===== src/rtl/down_timer_pkg.sv =====
// Shared types and constants for the down_timer block.
package down_timer_pkg;

  typedef enum logic [0:0] {
    IDLE = 1'b0,
    RUN  = 1'b1
  } state_t;

  localparam int TC_CNT_W = 8;
  localparam logic [TC_CNT_W-1:0] TC_CNT_MAX = 8'd255;

endpackage


===== src/rtl/down_timer_if.sv =====
// Load handshake, control and status bundle for down_timer.
// Carries tc_cnt only when DOWN_TIMER_TC_CNT_EN is defined.
interface down_timer_if #(
  parameter int WIDTH = 8
);

  logic             load_valid;
  logic             load_ready;
  logic [WIDTH-1:0] load_value;
  logic             auto_reload;
  logic             pause;
  logic             cancel;
  logic [WIDTH-1:0] count_out;
  logic             busy;
  logic             tc_pulse;
`ifdef DOWN_TIMER_TC_CNT_EN
  logic [down_timer_pkg::TC_CNT_W-1:0] tc_cnt;
`endif

  modport master (
    output load_valid, load_value, auto_reload, pause, cancel,
    input  load_ready, count_out, busy, tc_pulse
`ifdef DOWN_TIMER_TC_CNT_EN
    , input tc_cnt
`endif
  );

  modport slave (
    input  load_valid, load_value, auto_reload, pause, cancel,
    output load_ready, count_out, busy, tc_pulse
`ifdef DOWN_TIMER_TC_CNT_EN
    , output tc_cnt
`endif
  );

endinterface


===== src/rtl/down_timer_dp.sv =====
// Count and reload registers with a non-wrapping decrementer.
module down_timer_dp #(
  parameter int WIDTH = 8
) (
  input  logic             clk,
  input  logic             sclr,
  input  logic             load_i,
  input  logic             dec_i,
  input  logic             reload_i,
  input  logic             clear_i,
  input  logic [WIDTH-1:0] load_value_i,
  output logic [WIDTH-1:0] count_o,
  output logic             is_one_o
);

  localparam logic [WIDTH-1:0] ZERO = {WIDTH{1'b0}};
  localparam logic [WIDTH-1:0] ONE  = {{(WIDTH-1){1'b0}}, 1'b1};

  logic [WIDTH-1:0] count_q, count_d;
  logic [WIDTH-1:0] reload_q, reload_d;

  // Next count/reload selection; zero is never decremented.
  always_comb begin
    count_d  = count_q;
    reload_d = reload_q;
    if (clear_i) begin
      count_d = ZERO;
    end else if (load_i) begin
      count_d  = load_value_i;
      reload_d = load_value_i;
    end else if (reload_i) begin
      count_d = reload_q;
    end else if (dec_i && (count_q != ZERO)) begin
      count_d = count_q - ONE;
    end else begin
      count_d = count_q;
    end
  end

  // Count and reload registers.
  always_ff @(posedge clk) begin
    if (sclr) begin
      count_q  <= ZERO;
      reload_q <= ZERO;
    end else begin
      count_q  <= count_d;
      reload_q <= reload_d;
    end
  end

  assign count_o  = count_q;
  assign is_one_o = (count_q == ONE);

endmodule


===== src/rtl/down_timer.sv =====
// Loadable down-counter/timer with one-shot and auto-reload modes.
// Define DOWN_TIMER_TC_CNT_EN to add the saturating tc_cnt output.
module down_timer
  import down_timer_pkg::*;
#(
  parameter int WIDTH = 8
) (
  input  logic         clk,
  input  logic         sclr,
  down_timer_if.slave  tif
);

  state_t           state_q, state_d;
  logic             busy_q, busy_d;
  logic             tc_q, tc_d;
  logic             load_s, dec_s, reload_s, clear_s;
  logic [WIDTH-1:0] count_s;
  logic             is_one_s;

  down_timer_dp #(.WIDTH(WIDTH)) u_dp (
    .clk          (clk),
    .sclr         (sclr),
    .load_i       (load_s),
    .dec_i        (dec_s),
    .reload_i     (reload_s),
    .clear_i      (clear_s),
    .load_value_i (tif.load_value),
    .count_o      (count_s),
    .is_one_o     (is_one_s)
  );

  // Next-state and datapath control decode.
  always_comb begin
    state_d  = state_q;
    busy_d   = busy_q;
    tc_d     = 1'b0;
    load_s   = 1'b0;
    dec_s    = 1'b0;
    reload_s = 1'b0;
    clear_s  = 1'b0;
    case (state_q)
      IDLE: begin
        if (tif.load_valid) begin
          load_s = 1'b1;
          // A zero load terminates immediately, regardless of auto_reload.
          if (tif.load_value != {WIDTH{1'b0}}) begin
            state_d = RUN;
            busy_d  = 1'b1;
          end else begin
            tc_d = 1'b1;
          end
        end else begin
          state_d = IDLE;
        end
      end
      RUN: begin
        if (tif.cancel) begin
          clear_s = 1'b1;
          state_d = IDLE;
          busy_d  = 1'b0;
        end else if (tif.pause) begin
          state_d = RUN;
        end else if (!is_one_s) begin
          dec_s = 1'b1;
        end else if (tif.auto_reload) begin
          reload_s = 1'b1;
          tc_d     = 1'b1;
        end else begin
          dec_s   = 1'b1;
          tc_d    = 1'b1;
          state_d = IDLE;
          busy_d  = 1'b0;
        end
      end
      default: begin
        clear_s = 1'b1;
        state_d = IDLE;
        busy_d  = 1'b0;
      end
    endcase
  end

  // State and status registers.
  always_ff @(posedge clk) begin
    if (sclr) begin
      state_q <= IDLE;
      busy_q  <= 1'b0;
      tc_q    <= 1'b0;
    end else begin
      state_q <= state_d;
      busy_q  <= busy_d;
      tc_q    <= tc_d;
    end
  end

  assign tif.load_ready = (state_q == IDLE);
  assign tif.count_out  = count_s;
  assign tif.busy       = busy_q;
  assign tif.tc_pulse   = tc_q;

`ifdef DOWN_TIMER_TC_CNT_EN
  logic [TC_CNT_W-1:0] tc_cnt_q, tc_cnt_d, tc_base_s;

  // An accepted load restarts the tally before counting its own pulse.
  assign tc_base_s = load_s ? {TC_CNT_W{1'b0}} : tc_cnt_q;
  assign tc_cnt_d  = (tc_d && (tc_base_s != TC_CNT_MAX))
                   ? tc_base_s + {{(TC_CNT_W-1){1'b0}}, 1'b1}
                   : tc_base_s;

  // Saturating terminal-count tally.
  always_ff @(posedge clk) begin
    if (sclr) begin
      tc_cnt_q <= {TC_CNT_W{1'b0}};
    end else begin
      tc_cnt_q <= tc_cnt_d;
    end
  end

  assign tif.tc_cnt = tc_cnt_q;
`endif

endmodule


===== src/flat_wrapper.sv =====
// flat-port wrapper written by rule: the top's interface ports become plain ports
module down_timer_flat import down_timer_pkg::*;
#(
  parameter int WIDTH = 8
)
  (clk, sclr, tif_load_valid, tif_load_value, tif_auto_reload, tif_pause, tif_cancel, tif_load_ready, tif_count_out, tif_busy, tif_tc_pulse);
  down_timer_if #(.WIDTH(WIDTH)) tif_i ();
  input  logic clk;
  input  logic sclr;
  input wire logic [$bits(tif_i.load_valid)-1:0] tif_load_valid;
  input wire logic [$bits(tif_i.load_value)-1:0] tif_load_value;
  input wire logic [$bits(tif_i.auto_reload)-1:0] tif_auto_reload;
  input wire logic [$bits(tif_i.pause)-1:0] tif_pause;
  input wire logic [$bits(tif_i.cancel)-1:0] tif_cancel;
  output wire logic [$bits(tif_i.load_ready)-1:0] tif_load_ready;
  output wire logic [$bits(tif_i.count_out)-1:0] tif_count_out;
  output wire logic [$bits(tif_i.busy)-1:0] tif_busy;
  output wire logic [$bits(tif_i.tc_pulse)-1:0] tif_tc_pulse;
  assign tif_i.load_valid = tif_load_valid;
  assign tif_i.load_value = tif_load_value;
  assign tif_i.auto_reload = tif_auto_reload;
  assign tif_i.pause = tif_pause;
  assign tif_i.cancel = tif_cancel;
  assign tif_load_ready = tif_i.load_ready;
  assign tif_count_out = tif_i.count_out;
  assign tif_busy = tif_i.busy;
  assign tif_tc_pulse = tif_i.tc_pulse;
  down_timer #(.WIDTH(WIDTH)) u_core (.clk(clk), .sclr(sclr), .tif(tif_i));
endmodule

===== config.mk =====
export PLATFORM = ihp-sg13g2
export DESIGN_NAME = down_timer_flat
export DESIGN_NICKNAME = d
export VERILOG_FILES = /design/src/rtl/down_timer_pkg.sv /design/src/rtl/down_timer_if.sv /design/src/rtl/down_timer_dp.sv /design/src/rtl/down_timer.sv /design/src/flat_wrapper.sv
export SDC_FILE = /design/constraint.sdc
export NUM_CORES = 1
export LEC_CHECK = 0
export ABC_AREA = 1
export BUFFER_PORTS_ARGS = -buffer_cell sg13g2_buf_1
export CORE_MARGIN = 22
export CORE_UTILIZATION = 50
export DETAILED_ROUTE_END_ITERATION = 12
export PLACE_DENSITY = 0.7
export SYNTH_ARGS = -nofsm -noshare
export SYNTH_HDL_FRONTEND = slang
export SYNTH_SLANG_ARGS = --single-unit

===== constraint.sdc =====
create_clock -name clk -period 1.2 [get_ports clk]
set_input_delay 0.36 -clock clk [delete_from_list [all_inputs] [get_ports clk]]
set_output_delay 0.36 -clock clk [all_outputs]
set_load 0.1 [all_outputs]

### Word-level counts from Yosys, hierarchy flattened

Cells that the tools add are included.

| word-level totals | value |
|---|---|
| register bits | 19 |
| memories kept | 0 |
| bits in read-only memories | 0 |
| word-level logic and storage cells | 57 |
| bits of input ports | 14 |
| latch bits | 0 |
| memory bits (writable) | 0 |

| cells by class | value |
|---|---|
| bitwise gates (word level) | 2 |
| eq/ne operators | 6 |
| divide/modulo/power cells | 0 |
| shifts and indexed selects | 0 |
| multipliers | 0 |
| reduce and logical (&&, ||, !) cells | 7 |
| mux-type cells | 36 |
| $lt $le $gt $ge | 0 |
| add/subtract/negate cells | 1 |

Operators with widths:

| kind | number |
|---|---|
| 2-to-1 mux 1 bit | 30 |
| 2-to-1 mux 8 bit | 3 |
| nonzero test 8 bit | 2 |
| != test 3 bit (second input constant) | 3 |
| equality test 8 x 1 -> 1 bit (second input constant) | 1 |
| subtractor 8 x 1 -> 8 bit (second input constant) | 1 |
| case mux 1 bit (2 select lines) | 3 |
| AND reduction 5 bit | 1 |
| nonzero test 3 bit | 1 |
| != test 2 x 1 -> 1 bit (second input constant) | 1 |
| != test 2 bit (second input constant) | 1 |
| inverter 1 bit | 2 |
| AND reduction 2 bit | 1 |
| OR reduction 2 bit | 1 |
| logical AND 1 bit | 1 |

### Longest topological paths before layout

Gate-level depths: netlist of the first run.

| logic depth | value |
|---|---|
| word-level depth | 9 |
| depth in mapped cells | 10 |
| depth with buffers taken out | 10 |

### Hierarchy

Synthesis of the first run repeated with hierarchy kept, for this count alone.

| unflattened totals | value |
|---|---|
| cells, all modules | 167 |
| area total of the unflattened synthesis | 2171.8 um^2 |

By module, submodules not included:

| module | area each (um^2) | cells each | instances |
|---|---|---|---|
| down_timer_dp | 1779.9 | 136 | 1 |
| down_timer | 391.9 | 31 | 1 |

### Worst setup path before layout of the first run

OpenSTA, ideal clock, no wires.

| timing path | value |
|---|---|
| path kind | register -> register |
| start point | reg u_core.u_dp.count_q[1] (netlist: u_core.u_dp.count_o[1]) |
| end point | reg u_core.u_dp.count_q[1] (netlist: u_core.u_dp.count_o[1]) |
| data required time | 1.076 ns |
| slack | -0.076 ns |
| path buffers | 0 |
| cell stages (with the launch flop) | 9 |
| clock period less this slack | 1.276 ns |
| library setup time | 0.124 ns |
| arrival time | 1.152 ns |
| cells stage by stage | dfrbpq_1 nor2_2 nand2_2 nor2_2 nor2b_2 nor2_2 inv_4 o21ai_1 a21oi_1 |

| on the way | value |
|---|---|
| longest elaborated chain between the ends | 7 |

Ends and longest elaborated chain:

| element | line | text |
|---|---|---|
| start, declared | down_timer_dp.sv:19 | `logic [WIDTH-1:0] count_q, count_d;` |
| start signal, assigned | down_timer_dp.sv:46 | `count_q <= count_d;` |
| equality test 8 x 1 -> 1 bit | down_timer_dp.sv:52 | `assign is_one_o = (count_q == ONE);` |
| 2-to-1 mux 1 bit | down_timer.sv:63 | `end else if (!is_one_s) begin` |
| 2-to-1 mux 1 bit | down_timer.sv:61 | `end else if (tif.pause) begin` |
| 2-to-1 mux 1 bit | down_timer.sv:57 | `if (tif.cancel) begin` |
| 2-to-1 mux 1 bit | down_timer.sv:41 | `case (state_q)` |
| 2-to-1 mux 8 bit / logical AND 1 bit (equally long branches) | down_timer_dp.sv:31, down_timer_dp.sv:33 |  |
| 2-to-1 mux 8 bit / nonzero test 3 bit (equally long branches) | -- |  |

Parallel ways exist; a longest one is shown, timed or not. The select of a mux whose other input is x is not followed.
A chain may end at the register's enable or synchronous reset.

### Final worst setup path of the first run

| timing path | value |
|---|---|
| start point | reg u_core.u_dp.count_q[6] (netlist: u_core.u_dp.count_o[6]) |
| end point | out tif_count_out[6] |

RTL lines:

| element | line | text |
|---|---|---|
| end, declared | flat_wrapper.sv:16 | `output wire logic [$bits(tif_i.count_out)-1:0] tif_count_out;` |

No word-level cell between the ends.

==> metrics, run 1 <==
share of cells above drive strength 1 15.5%; Die Area 11,900 um2; Syn Area/Cell 13.0 um2; drt via density 5.26; fmax 901 MHz; Core Box Area 4160 um2; Metal4 WL 103 um; # clock sinks 19; final hold violations 0; Cell Pwr Density 600 nW/um2; Worst Setup Start Kind flip-flop; clk slew on worst S/H paths 60 ps; DRC Markers 0; IO Pins 25; RePlAce Congestion 0.521; Final min period 1110 ps; Peak VDD IR 0.00671 V; Hold Buf Count CTS 0; fin nets 246; dpl cell area 2540 um2; wire per inst 18.1 um; crit path kind reg -> out; pins over their fanout limit 0; # rows 17; most common cell in the netlist nand2_1; worst-margin pin slew 216 ps; worst min-delay path class reg -> reg; Mapped Cells 163; outcome finished, final reports clean; Setup Viol. Count Final 0; CP required 840 ps; Die X 109 um; switch share 28.1%; Detailed Routing Iterations Pass 1 4; GR Overflow Total 0; Inserted Diodes 0; post-synthesis register bit count 19; CP Launch Point u_core.u_dp.count_o[6]; worst r2r src u_core.u_dp.count_o[2]; Clk Tree Root Cell buf_2; Metal2 wire length 2200 um; Leak 98.1 nW; largest net degree at the start of global routing 9; TAP cells 0; Detail Route Antenna Nets 0; P_sw 449 uW; WP data arrival 750 ps; power share of the sequential group 59.3%; clock share of power 15.3%; Starting DRT DRC Count 60; worst hold start u_core.u_dp.reload_q[1]; share of the synthesized area in the top cell type 44.0%; final critical-path share of the clock period 92.5%; CTS Buffer Depth 2; Skew-Pair Late Insertion Delay 190 ps; die height 109 um; synth unique cells 20; Synth-to-Final Area Change 25.8%; slew margin rel. 91.4%; Mapped Area 2120 um2; Worst Clk Skew 6.17 ps; largest area contributor in the netlist dfrbpq_1; initial antenna violation count 0; Setup TNS Final 0 ps; Final Cell Area 2660 um2; PortBufs 24; max cap viols 0; WL Metal3 1910 um; global-route usage over all layers 5.16%; fin. max-slew vios 0; first-pass GRT wire length 6980 um; CP max FO 5; most frequent cells after synthesis 33 x nand2_1, 31 x nor2_1, 19 x dfrbpq_1; main area contributors after synthesis dfrbpq_1 44%, nand2_1 11%, nor2_1 11%, a21oi_1 7.7%, nor2_2 3.6%; WL final 4220 um; Seq/Total Area, Yosys 44.0%; vias in the first global route 1,257; Int Power 1.15 mW; hpwl dp 3530 um; Initial Util 50.8%; synth warn 1; H-tree levels 2; CTS Buf Count 5; main flop type after synthesis dfrbpq_1; critical path endpoint category output port; vias 1,226; combinational share of power 25.4%; CTS tree done; Final Power 1.60 mW
[what timing repair did]
action / 4_1_cts / 5_1_grt
setup endpoints to repair: 0 / 4
endpoints found under the hold margin: 0 / 0
setup buffers: 0 / 8
gates resized for setup: 0 / 0
[per-stage QoR]
stage	instances	setup slack (ps)	utilization [%]	hold slack [ps]
3_3_place_gp	217	10.9	61.0	291
6_report	233	89.9	64.0	310
4_1_cts	225	65.3	62.6	317
2_1_floorplan	181	2.16	-	273
3_5_place_dp	217	-18.7	61.0	298
5_1_grt	233	-10.7	64.0	340
[cell type report]
cell class	count	area [um2]
Multi-Input combinational cell	125	1070
Timing Repair Buffer	47	365
Inverter	15	92.5
Tie cell	19	138
Sequential cell	19	938
Clock inverter	1	5.44
Fill cell	260	1500
Clock buffer	7	59.9
[layer usage]
layer / share of wire (%) / vias up / GRT usage (%)
Metal1: - / 657 / -
Metal2: 52 / 546 / 12.1
Metal3: 45 / 23 / 8.89
Metal4: 2.4 / 0 / 0
Metal5: 0 / - / 0
[cell families after synthesis]
kind of cell	count (synthesis)	share of synthesized area [%]
AND/OR/NAND/NOR	102	40.2
AO/OA/AOI/OAI	22	9.43
flip-flops	19	44.0
buffers and inverters	18	5.40
XOR/XNOR	1	0.686
other	1	0.343
[state kept, by name, summed over array words and instances, names as in the netlist]
signal and count:
u_core.tif.tc_pulse 1, u_core.state_q 1, u_core.u_dp.count_o 8, u_core.u_dp.reload_q 8, u_core.tif.busy 1
[worst max-delay path, cell delays in order, from the launching register on]
cell and delay, ps:
dfrbpq_1 200, buf_1 120, buf_2 240
[final timing paths]
kind	endpoint	slack, ps	cells after the start
setup / recovery	tif_count_out[6]	90	2
hold / removal	u_core.u_dp.count_o[1]	310	2
setup reg to reg	u_core.u_dp.count_o[5]	90	8
hold reg to reg	u_core.u_dp.count_o[1]	310	2
[power groups by stage]
stage	Sequential, mW	Clock (mW)	Combinational, mW
after global placement	0.961	0	0.392
final	0.947	0.244	0.407
after CTS	0.947	0.255	0.396
after floorplan	1.06	0	0.196
after global routing	0.950	0.281	0.446
after detailed placement	0.962	0	0.395
[cells in the final DEF, fill, tap and decap left out, drive strengths merged]
master and instances:
nor2b 10, nor2 38, nand2 35, nor4 1
tiehi 19, nand2b 1, buf 54, nand3 3
xnor2 1, dfrbpq 19, nand4 5, a21oi 18
inv 16, o21ai 4, nor3 9
No activity file was read; power rests on OpenSTA's default activity.
==> run 2: changes to the inputs <==
Settings changed: REMOVE_ABC_BUFFERS from default to 1.
==> run 2 against run 1 <==
  * Critical endpoint unchanged
  * Die area is the same
  * Setup slack lost 0.93 ps
  * Via count shrank 2.9%
  * Clock-buffer cell count shrank 2
  * Combinational power grew 1%
  * Worst hold slack lost 0.51 ps
  * Sequential power shrank 0.5%
  * Maximum frequency is essentially flat
  * Cell area shrank 1.5%
  * Register-to-register slack is essentially flat
==> metrics, run 2 (synthesis results as in run 1) <==
most frequent cells in the layout 34 x buf_1, 33 x nand2_1, 31 x nor2_1, 19 x dfrbpq_1, 19 x tiehi; critical path endpoint category output port; max cap viols 0 (unchanged); CP max FO 5 (unchanged); Detail Route Antenna Nets 0 (unchanged); worst r2r src u_core.u_dp.count_o[4]; first-pass GRT wire length 7100 um (+1.6%); # clock sinks 19 (unchanged); Hold Buf Count CTS 0 (unchanged); Final min period 1110 ps (+0.927 ps); WP data arrival 750 ps (about the same); final critical-path share of the clock period 92.6% (about the same); Leak 100 nW (+2.3%); Worst Clk Skew 10.1 ps (+3.91 ps); largest net degree at the start of global routing 9 (unchanged); PortBufs 24 (unchanged); Worst Setup Start Kind flip-flop; fmax 900 MHz (about the same); Final Cell Area 2620 um2 (-1.5%); slew margin rel. 91.4% (about the same); GR Overflow Total 0 (unchanged); Die X 109 um (unchanged); Setup Viol. Count Final 0 (unchanged); pre-CTS setup slack 2.31 ps (+21.0 ps); crit path kind reg -> out; drt via density 5.20 (-1.2%); Clk Tree Root Cell buf_2; RePlAce Congestion 0.518 (-0.58%); CTS Buf Count 5 (unchanged); final core area utilization 63.0% (-0.96 points); Initial Util 50.8% (unchanged); slowest CP cell buf_2; CP required 840 ps (about the same); max incr delay on CP 240 ps (about the same); Inserted Diodes 0 (unchanged); die height 109 um (unchanged); WL final 4450 um (+5.4%); vias 1,191 (-2.9%); Worst Slack Setup Final 88.9 ps (-0.927 ps); vias in the first global route 1,191 (-5.3%); Starting DRT DRC Count 80 (+33%); worst min-delay path class reg -> reg; clk slew on worst S/H paths 60 ps (about the same); CP Launch Point u_core.u_dp.count_o[6]; Die Area 11,900 um2 (unchanged); CP Cell Sequence buf_1 -> buf_2; fin. max-slew vios 0 (unchanged); Skew-Pair Late Insertion Delay 200 ps (about the same); final hold violations 0 (unchanged); Synth-to-Final Area Change 23.9%; hpwl dp 3730 um (+5.7%); IO Pins 25 (unchanged); worst-margin pin slew 216 ps (-0.211 ps); worst hold start u_core.u_dp.reload_q[1]; Detailed Routing Iterations Pass 1 4 (unchanged); CTS Buffer Depth 2 (unchanged); Peak VDD IR 0.00588 V (-12%); global-route usage over all layers 5.41% (+0.25 points); share of cells above drive strength 1 13.1% (-2.4 points); outcome finished, final reports clean; DRC Markers 0 (unchanged); initial antenna violation count 0 (unchanged); TAP cells 0 (unchanged); H-tree levels 2 (unchanged); FILL cells 260 (unchanged); Cell Pwr Density 601 nW/um2 (+0.21%); Core Box Area 4160 um2 (unchanged); # rows 17 (unchanged); wire per inst 19.4 um (+7.2%); pins over their fanout limit 0 (unchanged); Final Power 1.58 mW (-1.3%); fin nets 244 (-0.81%); CTS tree done; dpl cell area 2540 um2 (+0.14%); most common cell after layout, fill and taps aside buf_1
==> run 2: cell type report <==
| class | instances | area (um2) | share of cell area (%) |
|---|---|---|---|
| multi-input cells | 125 | 1070 | 40.6 |
| flip-flops and latches | 19 | 931 | 35.5 |
| repair buffers | 45 | 347 | 13.2 |
| tie cells | 19 | 138 | 5.26 |
| inverters | 15 | 92.5 | 3.53 |
| clock buffers | 5 | 45.4 | 1.73 |
| clock inverters | 1 | 5.44 | 0.207 |
==> run 2: path summary, 6_finish.rpt <==
path / endpoint / slack, ps / cells past startpoint
worst min-delay path: u_core.u_dp.count_o[1] / 310 / 2
worst max register to register: u_core.u_dp.count_o[3] / 100 / 7
worst max-delay path: tif_count_out[6] / 90 / 2
worst min register to register: u_core.u_dp.count_o[1] / 310 / 2
==> run 2: critical path, delay by kind of cell (launching register included) <==
family | cells | cell delay (ps)
buf+inv | 2 | 370
flops | 1 | 190
==> run 2: what timing repair did <==
action	4_1_cts	5_1_grt
gates resized for setup	0	0
setup endpoints to repair	0	3
setup buffers	0	4
==> run 2: where the power goes <==
group | switching, mW | internal, mW
clock | 0.139 | 0.0854
combinational | 0.290 | 0.121
sequential | 0.0247 | 0.917
total | 0.453 | 1.12
==> run 2: metrics by stage <==
| stage | setup TNS, ps | cells | hold slack, ps |
|---|---|---|---|
| after floorplan | -461 | 178 | 273 |
| after global placement | 0 | 219 | 291 |
| after detailed placement | 0 | 219 | 295 |
| after CTS | 0 | 225 | 314 |
| after global routing | -3.43 | 229 | 333 |
| final | 0 | 229 | 309 |
==> run 2: per-layer routing <==
| layer | GRT usage [%] | up-vias | part of all wire, % | wire length (um) |
|---|---|---|---|---|
| Metal2 | 14.2 | 521 | 55 | 2430 |
| Metal4 | 0.161 | 0 | 2.2 | 97 |
| Metal3 | 8.09 | 19 | 43 | 1920 |
| Metal5 | 0 | - | 0 | 0 |
| Metal1 | - | 651 | - | - |
==> run 3: changes to the inputs <==
Clock period 1.2 ns to 1.05 ns, I/O delays scaled along.
==> run 3 against run 2 <==
  * Routed wire length up 2.3%
  * Clock power grew 14%
  * Setup slack worse by 78 ps
  * Critical path type is now reg -> reg
  * Largest cell class unchanged
  * Largest power group unchanged
==> metrics, run 3 (synthesis results as in run 1) <==
pins over their fanout limit 0 (unchanged); critical path endpoint category flip-flop; Hold Buf Count CTS 0 (unchanged); outcome finished, final reports clean; Setup TNS Final 0 ps (unchanged); WL Metal3 1920 um (unchanged); Skew-Pair Late Insertion Delay 200 ps (about the same); worst hold start u_core.u_dp.reload_q[1]; H-tree levels 2 (unchanged); PortBufs 24 (unchanged); Int Power 1.36 mW (+21%); RSZ-0062 raised after global routing yes; worst r2r src u_core.u_dp.count_o[3]; Metal4 WL 187 um (+93%); # rows 17 (unchanged); fmax 962 MHz; CTS tree done; clock share of power 13.5% (-0.7 points); Clk Tree Root Cell buf_2; Detail Route Antenna Nets 0 (unchanged); power share of the sequential group 56.7% (-3.0 points); switch share 28.5% (-0.27 points); Worst Setup Start Kind flip-flop; Setup Viol. Count Final 0 (unchanged); dpl cells 242 (+11%); initial antenna violation count 0 (unchanged); Metal2 wire length 2440 um (+0.45%); wire per inst 17.5 um (-9.9%); Peak VDD IR 0.00568 V (-3.4%); Synth-to-Final Area Change 42.2%; slew margin rel. 93.0% (+1.6 points); Worst Clk Skew 10.3 ps (+0.181 ps); final core area utilization 72.3% (+9.3 points); fin nets 275 (+13%); drt via density 4.91 (-5.6%); IO Pins 25 (unchanged); # clock sinks 19 (unchanged); most common cell after layout, fill and taps aside buf_1; CP Launch Point u_core.u_dp.count_o[3]; most frequent cells in the layout 56 x buf_1, 29 x nor2_1, 27 x nand2_1, 19 x tiehi, 18 x a21oi_1; largest net degree at the start of global routing 9 (unchanged); TAP cells 0 (unchanged); final hold violations 0 (unchanged); max cap viols 0 (unchanged); Starting DRT DRC Count 67 (-16%); WP data arrival 1110 ps (+360 ps); share of cells above drive strength 1 20.8% (+7.7 points); Cell Pwr Density 633 nW/um2 (+5.2%); clk slew on worst S/H paths 60 ps (about the same); fin. max-slew vios 0 (unchanged); Leak 86.5 nW (-14%); CP required 1120 ps (+280 ps); Final min period 1040 ps; Die X 109 um (unchanged); die height 109 um (unchanged); worst-margin pin slew 176 ps (-39.3 ps); P_sw 542 uW (+20%); combinational share of power 29.9% (+3.8 points); final critical-path share of the clock period 99.0%; global-route usage over all layers 5.42% (+0.0086 points); first-pass GRT wire length 7210 um (+1.6%); DRC Markers 0 (unchanged); CTS Buffer Depth 2 (unchanged); vias 1,277 (+7.2%); worst min-delay path class reg -> reg; Inserted Diodes 0 (unchanged); WL final 4550 um (+2.3%); RePlAce Congestion 0.519 (+0.21%); Initial Util 50.8% (unchanged); CP max FO 8 (+3); hpwl dp 3660 um (-1.8%); Die Area 11,900 um2 (unchanged); Detailed Routing Iterations Pass 1 4 (unchanged); Finished Layout Cells 260 (+14%); GR Overflow Total 0 (unchanged); Core Box Area 4160 um2 (unchanged); CTS Buf Count 5 (unchanged); crit path kind reg -> reg; vias in the first global route 1,286 (+8.0%)
run 3: cell count changes in the layout (fill, tap and decap cells not counted), sizes merged:
cell  previous run  this run
buf             50        81
run 3: path summary, 6_finish.rpt:
check | end | slack, ps | cells after the start
worst min register to register | u_core.u_dp.count_o[1] | 310 | 2
worst max register to register | u_core.u_dp.count_o[7] | 10 | 9
worst max-delay path | u_core.u_dp.count_o[7] | 10 | 9
worst min-delay path | u_core.u_dp.count_o[1] | 310 | 2
run 3: critical path, stage by stage, from the launching register on:
cell	delay, ps
dfrbpq_2	200
nor2_2	90
nand2_2	80
nor2_2	80
nor2b_2	50
nor2_2	160
buf_1	120
nor2_1	40
nand2_2	50
a21oi_1	50
run 3: power groups by stage:
stage               combinational [mW]  sequential [mW]  clock, mW
floorplan                        0.220             1.21          0
global placement                 0.506             1.09          0
detailed placement               0.511             1.09          0
CTS                              0.525             1.07      0.264
global route                     0.624             1.08      0.290
finish                           0.569             1.08      0.256
run 3: metrics by stage:
step	instance area [um2]	power (mW)	hold slack, ps	setup WS, ps
2_1_floorplan	2230	1.43	273	-226
3_3_place_gp	2790	1.59	295	-39.8
3_5_place_dp	2790	1.60	295	-86.9
4_1_cts	2870	1.86	312	9.74
5_1_grt	3010	1.99	331	-88.6
6_report	3010	1.90	309	10.5
run 3: metal layers:
| layer | vias up | global-route usage (%) | share of wire (%) |
|---|---|---|---|
| Metal1 | 710 | - | - |
| Metal2 | 534 | 14.1 | 54 |
| Metal3 | 33 | 8.30 | 42 |
| Metal4 | 0 | 0 | 4.1 |
| Metal5 | - | 0 | 0 |
run 3: repair_timing:
item                       in CTS  in global routing
setup endpoints to repair       2                 12
hold endpoints to repair        0                  0
setup buffers                   1                 11
gates resized for setup         3                 17
cloned                          0                  0
pin swaps                       1                 12
run 3: final cells by class:
type / instances / area [um2]
clock buffer: 5 / 45.4
clock inverter: 1 / 5.44
fill: 220 / 1150
inverter: 15 / 92.5
multi-input combinational: 125 / 1100
sequential: 19 / 942
tie: 19 / 138
timing repair buffer: 76 / 686
